==> config.mk <==
export PLATFORM = asap7
export DESIGN_NAME = alu
export DESIGN_NICKNAME = d
export VERILOG_FILES = /design/src/rtl/alu.sv
export SDC_FILE = /design/constraint.sdc
export NUM_CORES = 1
export LEC_CHECK = 0
export BUFFER_PORTS_ARGS = -buffer_cell BUFx3_ASAP7_75t_R
export CAP_MARGIN = 5
export CORE_UTILIZATION = 55
export CORNER = BC
export CTS_CLUSTER_DIAMETER = 40
export DETAILED_ROUTE_END_ITERATION = 16
export GPL_TIMING_DRIVEN = 0
export PLACE_DENSITY = 0.77
export RECOVER_POWER = 100
export SYNTH_ARGS = -nofsm -noshare
export SYNTH_HDL_FRONTEND = slang
export SYNTH_SLANG_ARGS = --single-unit
==> constraint.sdc <==
# times in ps, capacitances in fF
create_clock -name clk -period 1080 [get_ports clk]
set_input_delay 216 -clock clk [delete_from_list [all_inputs] [get_ports clk]]
set_output_delay 216 -clock clk [all_outputs]
set_load 0.5 [all_outputs]
==> src/rtl/alu.sv <==
// Registered 16-function ALU: unsigned operands, 4-bit opcode, result plus carry/flag bit.
// Latency 1 cycle (inputs at edge N visible after edge N); no backpressure, accepts an operation every cycle.
module alu #(
  parameter int WORD_WIDTH   = 8,
  parameter int OPCODE_WIDTH = 4
) (
  input  logic                    clk,
  input  logic                    reset,
  input  logic [WORD_WIDTH-1:0]   operand1,
  input  logic [WORD_WIDTH-1:0]   operand2,
  input  logic [OPCODE_WIDTH-1:0] opCode,
  output logic [WORD_WIDTH-1:0]   result,
  output logic                    carryOut
);

  localparam int W = WORD_WIDTH;

  localparam logic [OPCODE_WIDTH-1:0] OP_ADD  = OPCODE_WIDTH'(0);
  localparam logic [OPCODE_WIDTH-1:0] OP_SUB  = OPCODE_WIDTH'(1);
  localparam logic [OPCODE_WIDTH-1:0] OP_MUL  = OPCODE_WIDTH'(2);
  localparam logic [OPCODE_WIDTH-1:0] OP_DIV  = OPCODE_WIDTH'(3);
  localparam logic [OPCODE_WIDTH-1:0] OP_SHL  = OPCODE_WIDTH'(4);
  localparam logic [OPCODE_WIDTH-1:0] OP_SHR  = OPCODE_WIDTH'(5);
  localparam logic [OPCODE_WIDTH-1:0] OP_ROL  = OPCODE_WIDTH'(6);
  localparam logic [OPCODE_WIDTH-1:0] OP_ROR  = OPCODE_WIDTH'(7);
  localparam logic [OPCODE_WIDTH-1:0] OP_AND  = OPCODE_WIDTH'(8);
  localparam logic [OPCODE_WIDTH-1:0] OP_OR   = OPCODE_WIDTH'(9);
  localparam logic [OPCODE_WIDTH-1:0] OP_XOR  = OPCODE_WIDTH'(10);
  localparam logic [OPCODE_WIDTH-1:0] OP_NOR  = OPCODE_WIDTH'(11);
  localparam logic [OPCODE_WIDTH-1:0] OP_NAND = OPCODE_WIDTH'(12);
  localparam logic [OPCODE_WIDTH-1:0] OP_XNOR = OPCODE_WIDTH'(13);
  localparam logic [OPCODE_WIDTH-1:0] OP_GT   = OPCODE_WIDTH'(14);
  localparam logic [OPCODE_WIDTH-1:0] OP_EQ   = OPCODE_WIDTH'(15);

  logic [W:0]     sum;
  logic [W:0]     diff;
  logic [2*W-1:0] prod;
  logic [W-1:0]   div_den;
  logic [W-1:0]   quot;
  logic           div_zero;
  logic [W-1:0]   result_nxt;
  logic           carry_nxt;

  assign sum      = {1'b0, operand1} + {1'b0, operand2};
  assign diff     = {1'b0, operand1} - {1'b0, operand2};
  assign prod     = {{W{1'b0}}, operand1} * {{W{1'b0}}, operand2};
  assign div_zero = (operand2 == '0);
  // Substitute a unit divisor on zero so the divider never sees B==0; the result is overridden below.
  assign div_den  = div_zero ? W'(1) : operand2;
  assign quot     = operand1 / div_den;

  always_comb begin
    result_nxt = '0;
    carry_nxt  = 1'b0;
    case (opCode)
      OP_ADD: {carry_nxt, result_nxt} = sum;
      OP_SUB: begin
        result_nxt = diff[W-1:0];
        carry_nxt  = diff[W];
      end
      OP_MUL: begin
        result_nxt = prod[W-1:0];
        carry_nxt  = |prod[2*W-1:W];
      end
      OP_DIV: begin
        result_nxt = div_zero ? '1 : quot;
        carry_nxt  = div_zero;
      end
      OP_SHL: begin
        result_nxt = {operand1[W-2:0], 1'b0};
        carry_nxt  = operand1[W-1];
      end
      OP_SHR: begin
        result_nxt = {1'b0, operand1[W-1:1]};
        carry_nxt  = operand1[0];
      end
      OP_ROL: begin
        result_nxt = {operand1[W-2:0], operand1[W-1]};
        carry_nxt  = operand1[W-1];
      end
      OP_ROR: begin
        result_nxt = {operand1[0], operand1[W-1:1]};
        carry_nxt  = operand1[0];
      end
      OP_AND:  result_nxt = operand1 & operand2;
      OP_OR:   result_nxt = operand1 | operand2;
      OP_XOR:  result_nxt = operand1 ^ operand2;
      OP_NOR:  result_nxt = ~(operand1 | operand2);
      OP_NAND: result_nxt = ~(operand1 & operand2);
      OP_XNOR: result_nxt = ~(operand1 ^ operand2);
      OP_GT:   result_nxt[0] = (operand1 > operand2);
      OP_EQ:   result_nxt[0] = (operand1 == operand2);
      default: begin
        result_nxt = '0;
        carry_nxt  = 1'b0;
      end
    endcase
  end

  always_ff @(posedge clk) begin
    if (reset) begin
      result   <= '0;
      carryOut <= 1'b0;
    end else begin
      result   <= result_nxt;
      carryOut <= carry_nxt;
    end
  end

endmodule

==> run_results.csv, run 1 <==
group,metric,value,unit
finish,syn_to_final_growth,7.50,%
critical_path,path_class,"primary input to flop",
timing,slew_viol_final,0,
synthesis,syn_nets,860,
floorplanning,die_area,213,um^2
cts,cts_tree,"built",
cts,cts_buffer_depth,2,
pwr,pwr-share-clk,0.046,
floorplanning,die_height,14.6,um
finish,final_common_cell,"INVx1",
timing,setup_viol,0,
placement,io_buffer_count,27,
cts,cts_hold_buf,0,
routing,drtIter0Drc,239,
timing,post-route-period-util,0.976,
placement,dp_hpwl,1780,um
pwr,p_leak,68.5,nW
critical_path,crit_slowest_cell,"OA211x2",
floorplanning,dieWidth,14.6,um
routing,drc,0,
critical_path,cp.required,1112,ps
timing,rsz0062_at_grt,"false",
placement,gp_congestion,0.665,
routing,drt-pass1-iter-count,4,
critical_path,cp-end-kind,"flop",
pwr,peakVddDrop,1140,uV
finish,final-seq-area,2.62,um^2
global_routing,grt_pass1_vias,6937,
timing,report.final.hold_viol_count,0,
critical_path,cp-start-kind,"primary input",
timing,max_slew.worst_pin.slew,86.1,ps
synthesis,yosysWarnings,1,
status,status,"completed",
pwr,intPower,0.000143,W
run,cap_violations,0,
cts,clk_pin_slew,10,ps
critical_path,crit_fanout,10,
global_routing,grt_max_degree,12,
floorplanning,start_util,0.560,
critical_path,startpoint,"operand2[1]",
pwr,switching_share,0.450,
finish,multi_input_area,77.0,um^2
synthesis,synth.avg_cell_area,0.110,um^2
finish,finalNetCount,905,
synthesis,yosysUniqueCellTypes,46,
pwr,seqPwrFrac,0.058,
synthesis,syn_area,87.1,um^2
timing,finalCriticalPeriod,1054,ps
floorplanning,rows,46,
critical_path,cp_slowest_stage_delay,31,ps
cts,htreeDepth,1,
cts,clock-sinks,9,
synthesis,ys_seq_area_frac,0.0301,
global_routing,grt_pass1_wl,3450,um
routing,detail-route-antenna-nets,0,
synthesis,synth_top_flop_cell,"DFFHQNx1",
global_routing,gr-total-overflow,0,
finish,mostFrequentLayoutCells,"INVx1, AND2x2, AO21x1",
critical_path,crit_arrival,1086,ps
finish,n_antenna_cell,0,
pwr,p_per_area,2780,nW/um^2
floorplanning,ios,31,
worst_hold_path,hold_class,"primary input to flop",
routing,via_count,7722,
pwr,power.switching,0.000117,W
synthesis,netlist_instances,794,
pwr,power.total,0.000260,W
floorplanning,core_area,156,um^2
routing,wl_per_cell,2.36,um
global_routing,gr-usage-all-layers,0.124,
cts,cts_root_buf,"BUFx4",
pwr,combPwrFrac,0.896,
synthesis,ys_ff_latch,9,
timing,relSlewSlack,0.731,
routing,wirelength,2200,um
timing,max_freq,949,MHz
finish,drive_gt1_frac,0.479,
routing,via_per_inst,8.30,
finish,fin_util,0.602,
finish,fillCellCount,863,
synthesis,async_flop_share,0,
cts,cts_made_buffers,3,
worst_hold_path,worstHoldStart,"reset",
area by class of cell:
type                            count  area share
Sequential cell                     9      0.0280
Tap cell                           92      0.0287
Clock buffer                        4     0.00405
Multi-Input combinational cell    648       0.822
Timing Repair Buffer               39      0.0349
Inverter                           89      0.0419
Buffer                             49      0.0406
synth_stat cells, types with 2 or more instances:
master	count	area [um^2]
INVx2	2	0.117
AOI211x1	5	0.875
BUFx6f	2	0.292
INVx1	87	3.81
AO222x2	3	0.525
BUFx2	44	3.21
AO32x1	11	1.28
OR4x1	16	1.63
AO221x1	17	2.48
OR3x2	2	0.204
NOR2x1	36	3.15
AO211x2	2	0.467
OA211x2	40	4.67
OR3x1	24	2.10
DFFHQNx1	9	2.62
AO31x2	4	0.933
AND4x1	7	0.714
AOI22x1	2	0.292
OA21x2	30	3.06
NAND3x2	2	0.583
AO33x2	2	0.292
OA31x2	3	0.656
OA22x2	5	0.729
AOI21x1	12	1.40
NOR3x1	3	0.481
AO22x1	5	0.656
XNOR2x1	2	0.350
AND5x1	2	0.233
AO21x1	57	4.99
OR5x1	6	0.700
NAND3x1	3	0.481
OR2x2	20	1.75
OAI21x1	9	1.05
AND3x1	44	3.85
AND2x2	82	7.17
MAJx2	37	4.86
XNOR2x2	51	8.18
OAI22x1	3	0.437
XOR2x2	20	3.21
NAND2x1	33	2.89
BUFx3	2	0.175
FAx1	44	8.98
metrics by stage:
step                      hold WS, ps  area (um^2)  cells  setup WS (ps)  TNS (ps)
final                             209         93.6    930           25.9         0
after global routing              210         93.6    930          0.820         0
after CTS                         209         93.2    923           6.95         0
after detailed placement          246         92.1    913          -81.0     -92.4
after global placement            246         92.1    913          -71.9     -74.5
after floorplan                   232         87.1    794           1.46         0
path summary, 6_finish.rpt:
check / endpoint / slack (ps) / depth (start not counted)
max: result[0] / 26 / 41
min: carryOut / 209 / 3
cells by family (layout without fill, tap and decap cells):
| kind of cell | after synthesis | after routing | share of synthesized area |
|---|---|---|---|
| AO/OA/AOI/OAI | 213 | 214 | 0.290 |
| XOR/XNOR | 73 | 73 | 0.135 |
| adder cells (fa/ha/maj) | 81 | 81 | 0.159 |
| buffers and inverters | 138 | 181 | 0.0886 |
| flip-flops | 9 | 9 | 0.0301 |
| AND/OR/NAND/NOR | 280 | 280 | 0.298 |
metal layers:
| layer | global-route usage | wire length (um) | vias up |
|---|---|---|---|
| M3 | 0.264 | 1100 | 709 |
| M1 | - | - | 2784 |
| M4 | 0.0439 | 379 | 46 |
| M6 | 0 | 3 | 0 |
| M5 | 0.00663 | 20 | 4 |
| M2 | 0.282 | 696 | 4179 |
| M7 | 0 | 0 | - |
sequential cells by signal, indices dropped and copies added (netlist names):
register and cells:
result 8, carryOut 1
critical path: cells and delay by family:
family	cells	cell delay [ps]
AO/OA/AOI/OAI	16	335
XOR/XNOR	2	50
AND/OR/NAND/NOR	11	243
buffers and inverters	7	114
adder cells (fa/ha/maj)	5	115
power groups by stage:
stage	Sequential (W)	Clock (W)	Combinational (W)
after global placement	0.0000153	0	0.000227
after CTS	0.0000150	0.0000119	0.000232
after floorplan	0.0000153	0	0.000206
final	0.0000150	0.0000120	0.000233
after global routing	0.0000150	0.0000124	0.000242
after detailed placement	0.0000153	0	0.000230
repair_timing:
action | in CTS | in global routing
hold endpoints to repair | 0 | 0
endpoints found under the setup margin | 1 | 1
resized for setup | 2 | 1
pin swaps | 6 | 8
gates cloned | 1 | 0
setup buffers | 5 | 7
Power figures use the tool's default switching activity.
==> inputs of run 2 (changes only) <==
--- a/config.mk
+++ b/config.mk
@@ -7,6 +7,7 @@
 export LEC_CHECK = 0
 export BUFFER_PORTS_ARGS = -buffer_cell BUFx3_ASAP7_75t_R
 export CAP_MARGIN = 5
+export CORE_ASPECT_RATIO = 0.5
 export CORE_UTILIZATION = 55
 export CORNER = BC
 export CTS_CLUSTER_DIAMETER = 40
==> run 2 against run 1 <==
Effect of this change: sequential power about the same; first-iteration DRC count grew 7.5%; power fell by 0.29%; critical path type unchanged; largest power group unchanged; global-route usage decreased by 0.17 points; maximum frequency fell by 0.24%; design area shrank 0.72%; combinational power is essentially flat; final cell count decreased by 2.8%; utilization up 0.39 points; die area is 1.4% higher.
==> run_results.csv, run 2 (synthesis gave the netlist of run 1 again) <==
group,metric,value,unit
status,status,"completed",
timing,finalCriticalPeriod,1057,ps
routing,wl_m3,1070,um
worst_hold_path,hold_class,"primary input to flop",
pwr,power.total,0.000259,W
timing,setup_ws,23.4,ps
cts,clk_pin_slew,10,ps
finish,mostFrequentLayoutCells,"INVx1, AND2x2, AO21x1",
finish,fillCellCount,863,
routing,wl_per_cell,2.44,um
cts,cts_buffer_depth,2,
routing,wl_m4,357,um
finish,n_antenna_cell,0,
placement,io_buffer_count,27,
finish,finalNetCount,907,
cts,cts_root_buf,"BUFx4",
finish,final_common_cell,"INVx1",
critical_path,cp-end-kind,"flop",
global_routing,gr-usage-all-layers,0.122,
floorplanning,die_area,216,um^2
global_routing,grt_pass1_wl,3480,um
timing,final.setup.tns,0,ps
timing,max_slew.worst_pin.slew,85.0,ps
floorplanning,core_area,153,um^2
pwr,p_leak,68.7,nW
floorplanning,die_height,10.9,um
global_routing,gr-total-overflow,0,
placement,placement.cell_area,91.3,um^2
timing,slew_viol_final,0,
critical_path,crit_path_frequent_cell,"BUFx3",
critical_path,cp_slowest_stage_delay,34,ps
placement,gp_congestion,0.686,
timing,max_freq,946,MHz
timing,setup_viol,0,
critical_path,path_class,"primary input to flop",
routing,wirelength,2200,um
timing,report.final.hold_viol_count,0,
run,cap_violations,0,
worst_hold_path,min_delay_path_depth,3,
finish,largest_reg_flops,8,
timing,relSlewSlack,0.734,
global_routing,grt_pass1_vias,7027,
floorplanning,dieWidth,19.8,um
finish,fin_util,0.606,
cts,cts_made_buffers,3,
timing,post-route-period-util,0.978,
floorplanning,start_util,0.567,
critical_path,crit_slowest_cell,"OR5x1",
routing,detail-route-antenna-nets,0,
finish,reg.largest.list,"result: 8 flops, carryOut: 1 flops",
worst_hold_path,worstHoldStart,"reset",
finish,syn_to_final_growth,6.73,%
placement,dp_hpwl,1770,um
critical_path,cp.required,1107,ps
floorplanning,rows,32,
cts,htreeDepth,1,
routing,wl_m2,730,um
pwr,p_per_area,2790,nW/um^2
finish,multi_input_area,76.8,um^2
finish,drive_gt1_frac,0.481,
timing,rsz0062_at_grt,"false",
routing,drt-pass1-iter-count,4,
global_routing,grt_max_degree,12,
routing,via_count,7910,
routing,drc,0,
routing,via_per_inst,8.75,
critical_path,cp-start-kind,"primary input",
cts,clock-sinks,9,
floorplanning,ios,31,
routing,drtIter0Drc,257,
finish,regMostFlops,"result",
critical_path,crit_arrival,1084,ps
cts,cts_tree,"built",
critical_path,crit_fanout,8,
pwr,peakVddDrop,630,uV
placement,pre_cts_slack,-82.5,ps
worst_hold_path,min_to,"carryOut",
finish,final-seq-area,2.62,um^2
finish,finish.instance_area,93.0,um^2
[run 2: changes by cell type in the layout (fill, tap and decap cells not counted)]
| cell | previous run | this run |
|---|---|---|
| BUFx3 | 32 | 35 |
| OAI21x1 | 10 | 9 |
[run 2: layout make-up]
class / instances / share of cell area
Buffer: 49 / 0.0409
Clock buffer: 4 / 0.00408
Inverter: 89 / 0.0422
Multi-Input combinational cell: 647 / 0.827
Sequential cell: 9 / 0.0282
Tap cell: 64 / 0.0201
Timing Repair Buffer: 42 / 0.0380
[run 2: power by group]
part,switching (W),internal (W)
sequential,0.000000341,0.0000146
clock,0.00000432,0.00000778
combinational,0.000111,0.000121
total,0.000116,0.000144
[run 2: routing by layer]
| layer | vias up | GRT usage | part of all wire |
|---|---|---|---|
| M1 | 2788 | - | - |
| M2 | 4289 | 0.282 | 0.33 |
| M3 | 773 | 0.250 | 0.48 |
| M4 | 56 | 0.0431 | 0.16 |
| M5 | 2 | 0.0167 | 0.020 |
| M6 | 2 | 0 | 0 |
| M7 | - | 0 | 0.00091 |
[run 2: stage by stage]
| step | hold WS (ps) | std cells |
|---|---|---|
| floorplan | 232 | 794 |
| global placement | 247 | 885 |
| detailed placement | 248 | 885 |
| CTS | 210 | 899 |
| global route | 211 | 904 |
| finish | 211 | 904 |
[run 2: worst max path at each step]
stage                start   endpoint  cells after the start
2_1_floorplan  operand2[5]  result[0]                     40
3_3_place_gp   operand2[1]  result[0]                     40
3_5_place_dp   operand2[1]  result[0]                     40
4_1_cts        operand2[1]  result[0]                     42
5_1_grt        operand2[1]  result[0]                     42
6_report       operand2[1]  result[0]                     42
[run 2: critical path, delay by kind of cell]
kind / cells / cell delay [ps]
AO/OA/AOI/OAI: 15 / 316
XOR/XNOR: 2 / 52
adder cells (fa/ha/maj): 4 / 94
buffers and inverters: 8 / 137
AND/OR/NAND/NOR: 13 / 258
[run 2: timing repair]
action,CTS,global route
setup endpoints to repair,1,1
pin swaps,6,7
gates cloned,0,0
hold buffers,0,0
setup buffers,10,5
resized for setup,2,1
==> inputs of run 3 (changes only) <==
--- a/config.mk
+++ b/config.mk
@@ -5,14 +5,17 @@
 export SDC_FILE = /design/constraint.sdc
 export NUM_CORES = 1
 export LEC_CHECK = 0
+export ABC_AREA = 1
 export BUFFER_PORTS_ARGS = -buffer_cell BUFx3_ASAP7_75t_R
 export CAP_MARGIN = 5
 export CORE_ASPECT_RATIO = 0.5
+export CORE_MARGIN = 1
 export CORE_UTILIZATION = 55
 export CORNER = BC
 export CTS_CLUSTER_DIAMETER = 40
 export DETAILED_ROUTE_END_ITERATION = 16
 export GPL_TIMING_DRIVEN = 0
+export MAX_ROUTING_LAYER = M5
 export PLACE_DENSITY = 0.77
 export RECOVER_POWER = 100
 export SYNTH_ARGS = -nofsm -noshare
==> run 3 against run 2 <==
Effect of this change: critical path depth up 8; largest cell class unchanged; non-clock buffer count down 14; worst hold slack worse by 14 ps; count of clock-buffer cells in the layout unchanged; global-route usage up 2.0 points; combinational power up 2%.
==> run_results.csv, run 3 <==
group,metric,value,unit
status,status,"completed",
global_routing,grt_pass1_vias,6977,
synthesis,syn_area,91.4,um^2
routing,wl_m4,212,um
floorplanning,die_area,225,um^2
placement,io_buffer_count,23,
global_routing,gr-total-overflow,0,
placement,gp_congestion,0.784,
worst_hold_path,hold_class,"primary input to flop",
synthesis,yosysUniqueCellTypes,38,
finish,drive_gt1_frac,0.264,
placement,dp_hpwl,1710,um
timing,post-route-period-util,0.967,
floorplanning,ios,31,
routing,detail-route-antenna-nets,0,
cts,htreeDepth,1,
finish,final_common_cell,"INVx1",
finish,final-seq-area,2.62,um^2
run,cap_violations,0,
routing,wl_m2,717,um
pwr,p_leak,66.9,nW
finish,fillCellCount,930,
synthesis,synth.avg_cell_area,0.0999,um^2
timing,max_slew.worst_pin.slew,106,ps
synthesis,async_flop_share,0,
worst_hold_path,min_delay_path_depth,4,
synthesis,syn_nets,981,
placement,placement.cell_area,95.3,um^2
timing,slew_viol_final,0,
critical_path,cp_slowest_stage_delay,35,ps
pwr,peakVddDrop,685,uV
floorplanning,core_area,162,um^2
synthesis,netlist_top_cells_area,"NAND2x1, NOR2x1, FAx1",
synthesis,yosysTopAreaCell,"NAND2x1",
finish,reg.largest.list,"result: 8 flops, carryOut: 1 flops",
synthesis,netlist_instances,915,
routing,drtIter0Drc,152,
global_routing,gr-usage-all-layers,0.143,
timing,relSlewSlack,0.669,
global_routing,grt_max_degree,11,
critical_path,cp.required,1106,ps
floorplanning,start_util,0.564,
timing,setup_viol,0,
placement,pre_cts_slack,-87.4,ps
cts,clk_pin_slew,11,ps
synthesis,synth_top_flop_cell,"DFFHQNx1",
routing,via_count,7533,
finish,regMostFlops,"result",
synthesis,yosysWarnings,1,
finish,finalNetCount,1022,
timing,report.final.hold_viol_count,0,
synthesis,yosysMostFrequentCell,"INVx1",
critical_path,cp-start-kind,"primary input",
global_routing,grt_pass1_wl,3280,um
floorplanning,die_height,11.1,um
synthesis,synth_common_cells,"INVx1, NAND2x1, NOR2x1",
finish,finish.instance_area,96.7,um^2
timing,finalCriticalPeriod,1044,ps
timing,whs,197,ps
synthesis,synth_top_area_share,0.131,
cts,cts_root_buf,"BUFx4",
critical_path,crit_arrival,1070,ps
routing,via_per_inst,7.38,
cts,clock-sinks,9,
finish,syn_to_final_growth,5.82,%
critical_path,path_class,"primary input to flop",
timing,setup_ws,36.1,ps
timing,final.setup.tns,0,ps
synthesis,ys_ff_latch,9,
finish,largest_reg_flops,8,
critical_path,crit_slowest_cell,"FAx1",
cts,cts_buffer_depth,2,
routing,wl_per_cell,1.98,um
cts,cts_tree,"built",
critical_path,cp-end-kind,"flop",
critical_path,crit_path_frequent_cell,"OAI21x1",
pwr,p_per_area,2720,nW/um^2
finish,multi_input_area,77.9,um^2
cts,cts_made_buffers,3,
finish,n_antenna_cell,0,
routing,drc,0,
routing,wl_m3,1060,um
floorplanning,rows,33,
critical_path,crit_fanout,10,
routing,drt-pass1-iter-count,4,
finish,mostFrequentLayoutCells,"INVx1, NAND2x1, NOR2x1",
floorplanning,dieWidth,20.2,um
synthesis,ys_seq_area_frac,0.0287,
routing,wirelength,2020,um
timing,max_freq,958,MHz
==> run 3: report_power, final <==
part | internal, W | switching, W | total [W] | leakage [nW]
registers | 0.0000144 | 0.000000325 | 0.0000148 | 1.46
logic | 0.000104 | 0.000132 | 0.000236 | 65.2
clock network | 0.00000778 | 0.00000433 | 0.0000121 | 0.272
total | 0.000126 | 0.000137 | 0.000263 | 66.9
==> run 3: cell type report <==
cell class / count / share of cell area
clock buffers: 4 / 0.00392
inverters: 166 / 0.0758
multi-input cells: 699 / 0.805
flip-flops and latches: 9 / 0.0271
plain buffers: 41 / 0.0372
well taps: 66 / 0.0199
repair buffers: 36 / 0.0311
==> run 3: layer usage <==
metal | vias up | track usage | share of wire
M7 | - | - | 0
M6 | 0 | - | 0
M5 | 0 | 0.00958 | 0.017
M4 | 49 | 0.0145 | 0.10
M3 | 512 | 0.245 | 0.52
M2 | 4084 | 0.255 | 0.35
M1 | 2888 | - | -
==> run 3: cells by family (layout without fill, tap and decap cells) <==
| logic type | count (synthesis) | count (layout) | synth area share |
|---|---|---|---|
| xor gates and xnor gates | 53 | 53 | 0.0930 |
| adders and majority gates | 49 | 49 | 0.105 |
| AOI/OAI and AO/OA | 219 | 219 | 0.268 |
| DFF | 9 | 9 | 0.0287 |
| and+or+nand+nor | 378 | 378 | 0.385 |
| buffers and inverters | 207 | 247 | 0.120 |
==> run 3: path summary, 6_finish.rpt <==
path  slack (ps)         to         from
min          197  result[0]        reset
max           36  result[0]  operand2[1]
==> run 3: what timing repair did <==
item,in CTS,in global routing
hold endpoints to repair,0,0
endpoints found under the setup margin,1,1
pin swaps,3,5
hold buffers,0,0
setup buffers,3,10
gates resized for setup,0,1
==> run 3: worst max-delay path, delay by kind of cell <==
family / cells / cell delay [ps]
and+or+nand+nor: 12 / 163
xor gates and xnor gates: 1 / 28
AOI/OAI and AO/OA: 19 / 290
adders and majority gates: 4 / 102
buffers and inverters: 14 / 249
==> run 3: stage by stage <==
step | util | std cells | total power [W]
final | 0.597 | 1021 | 0.000263
after CTS | 0.592 | 1011 | 0.000261
after detailed placement | 0.588 | 1004 | 0.000249
after floorplan | - | 915 | 0.000227
after global routing | 0.597 | 1021 | 0.000273
after global placement | 0.588 | 1004 | 0.000246
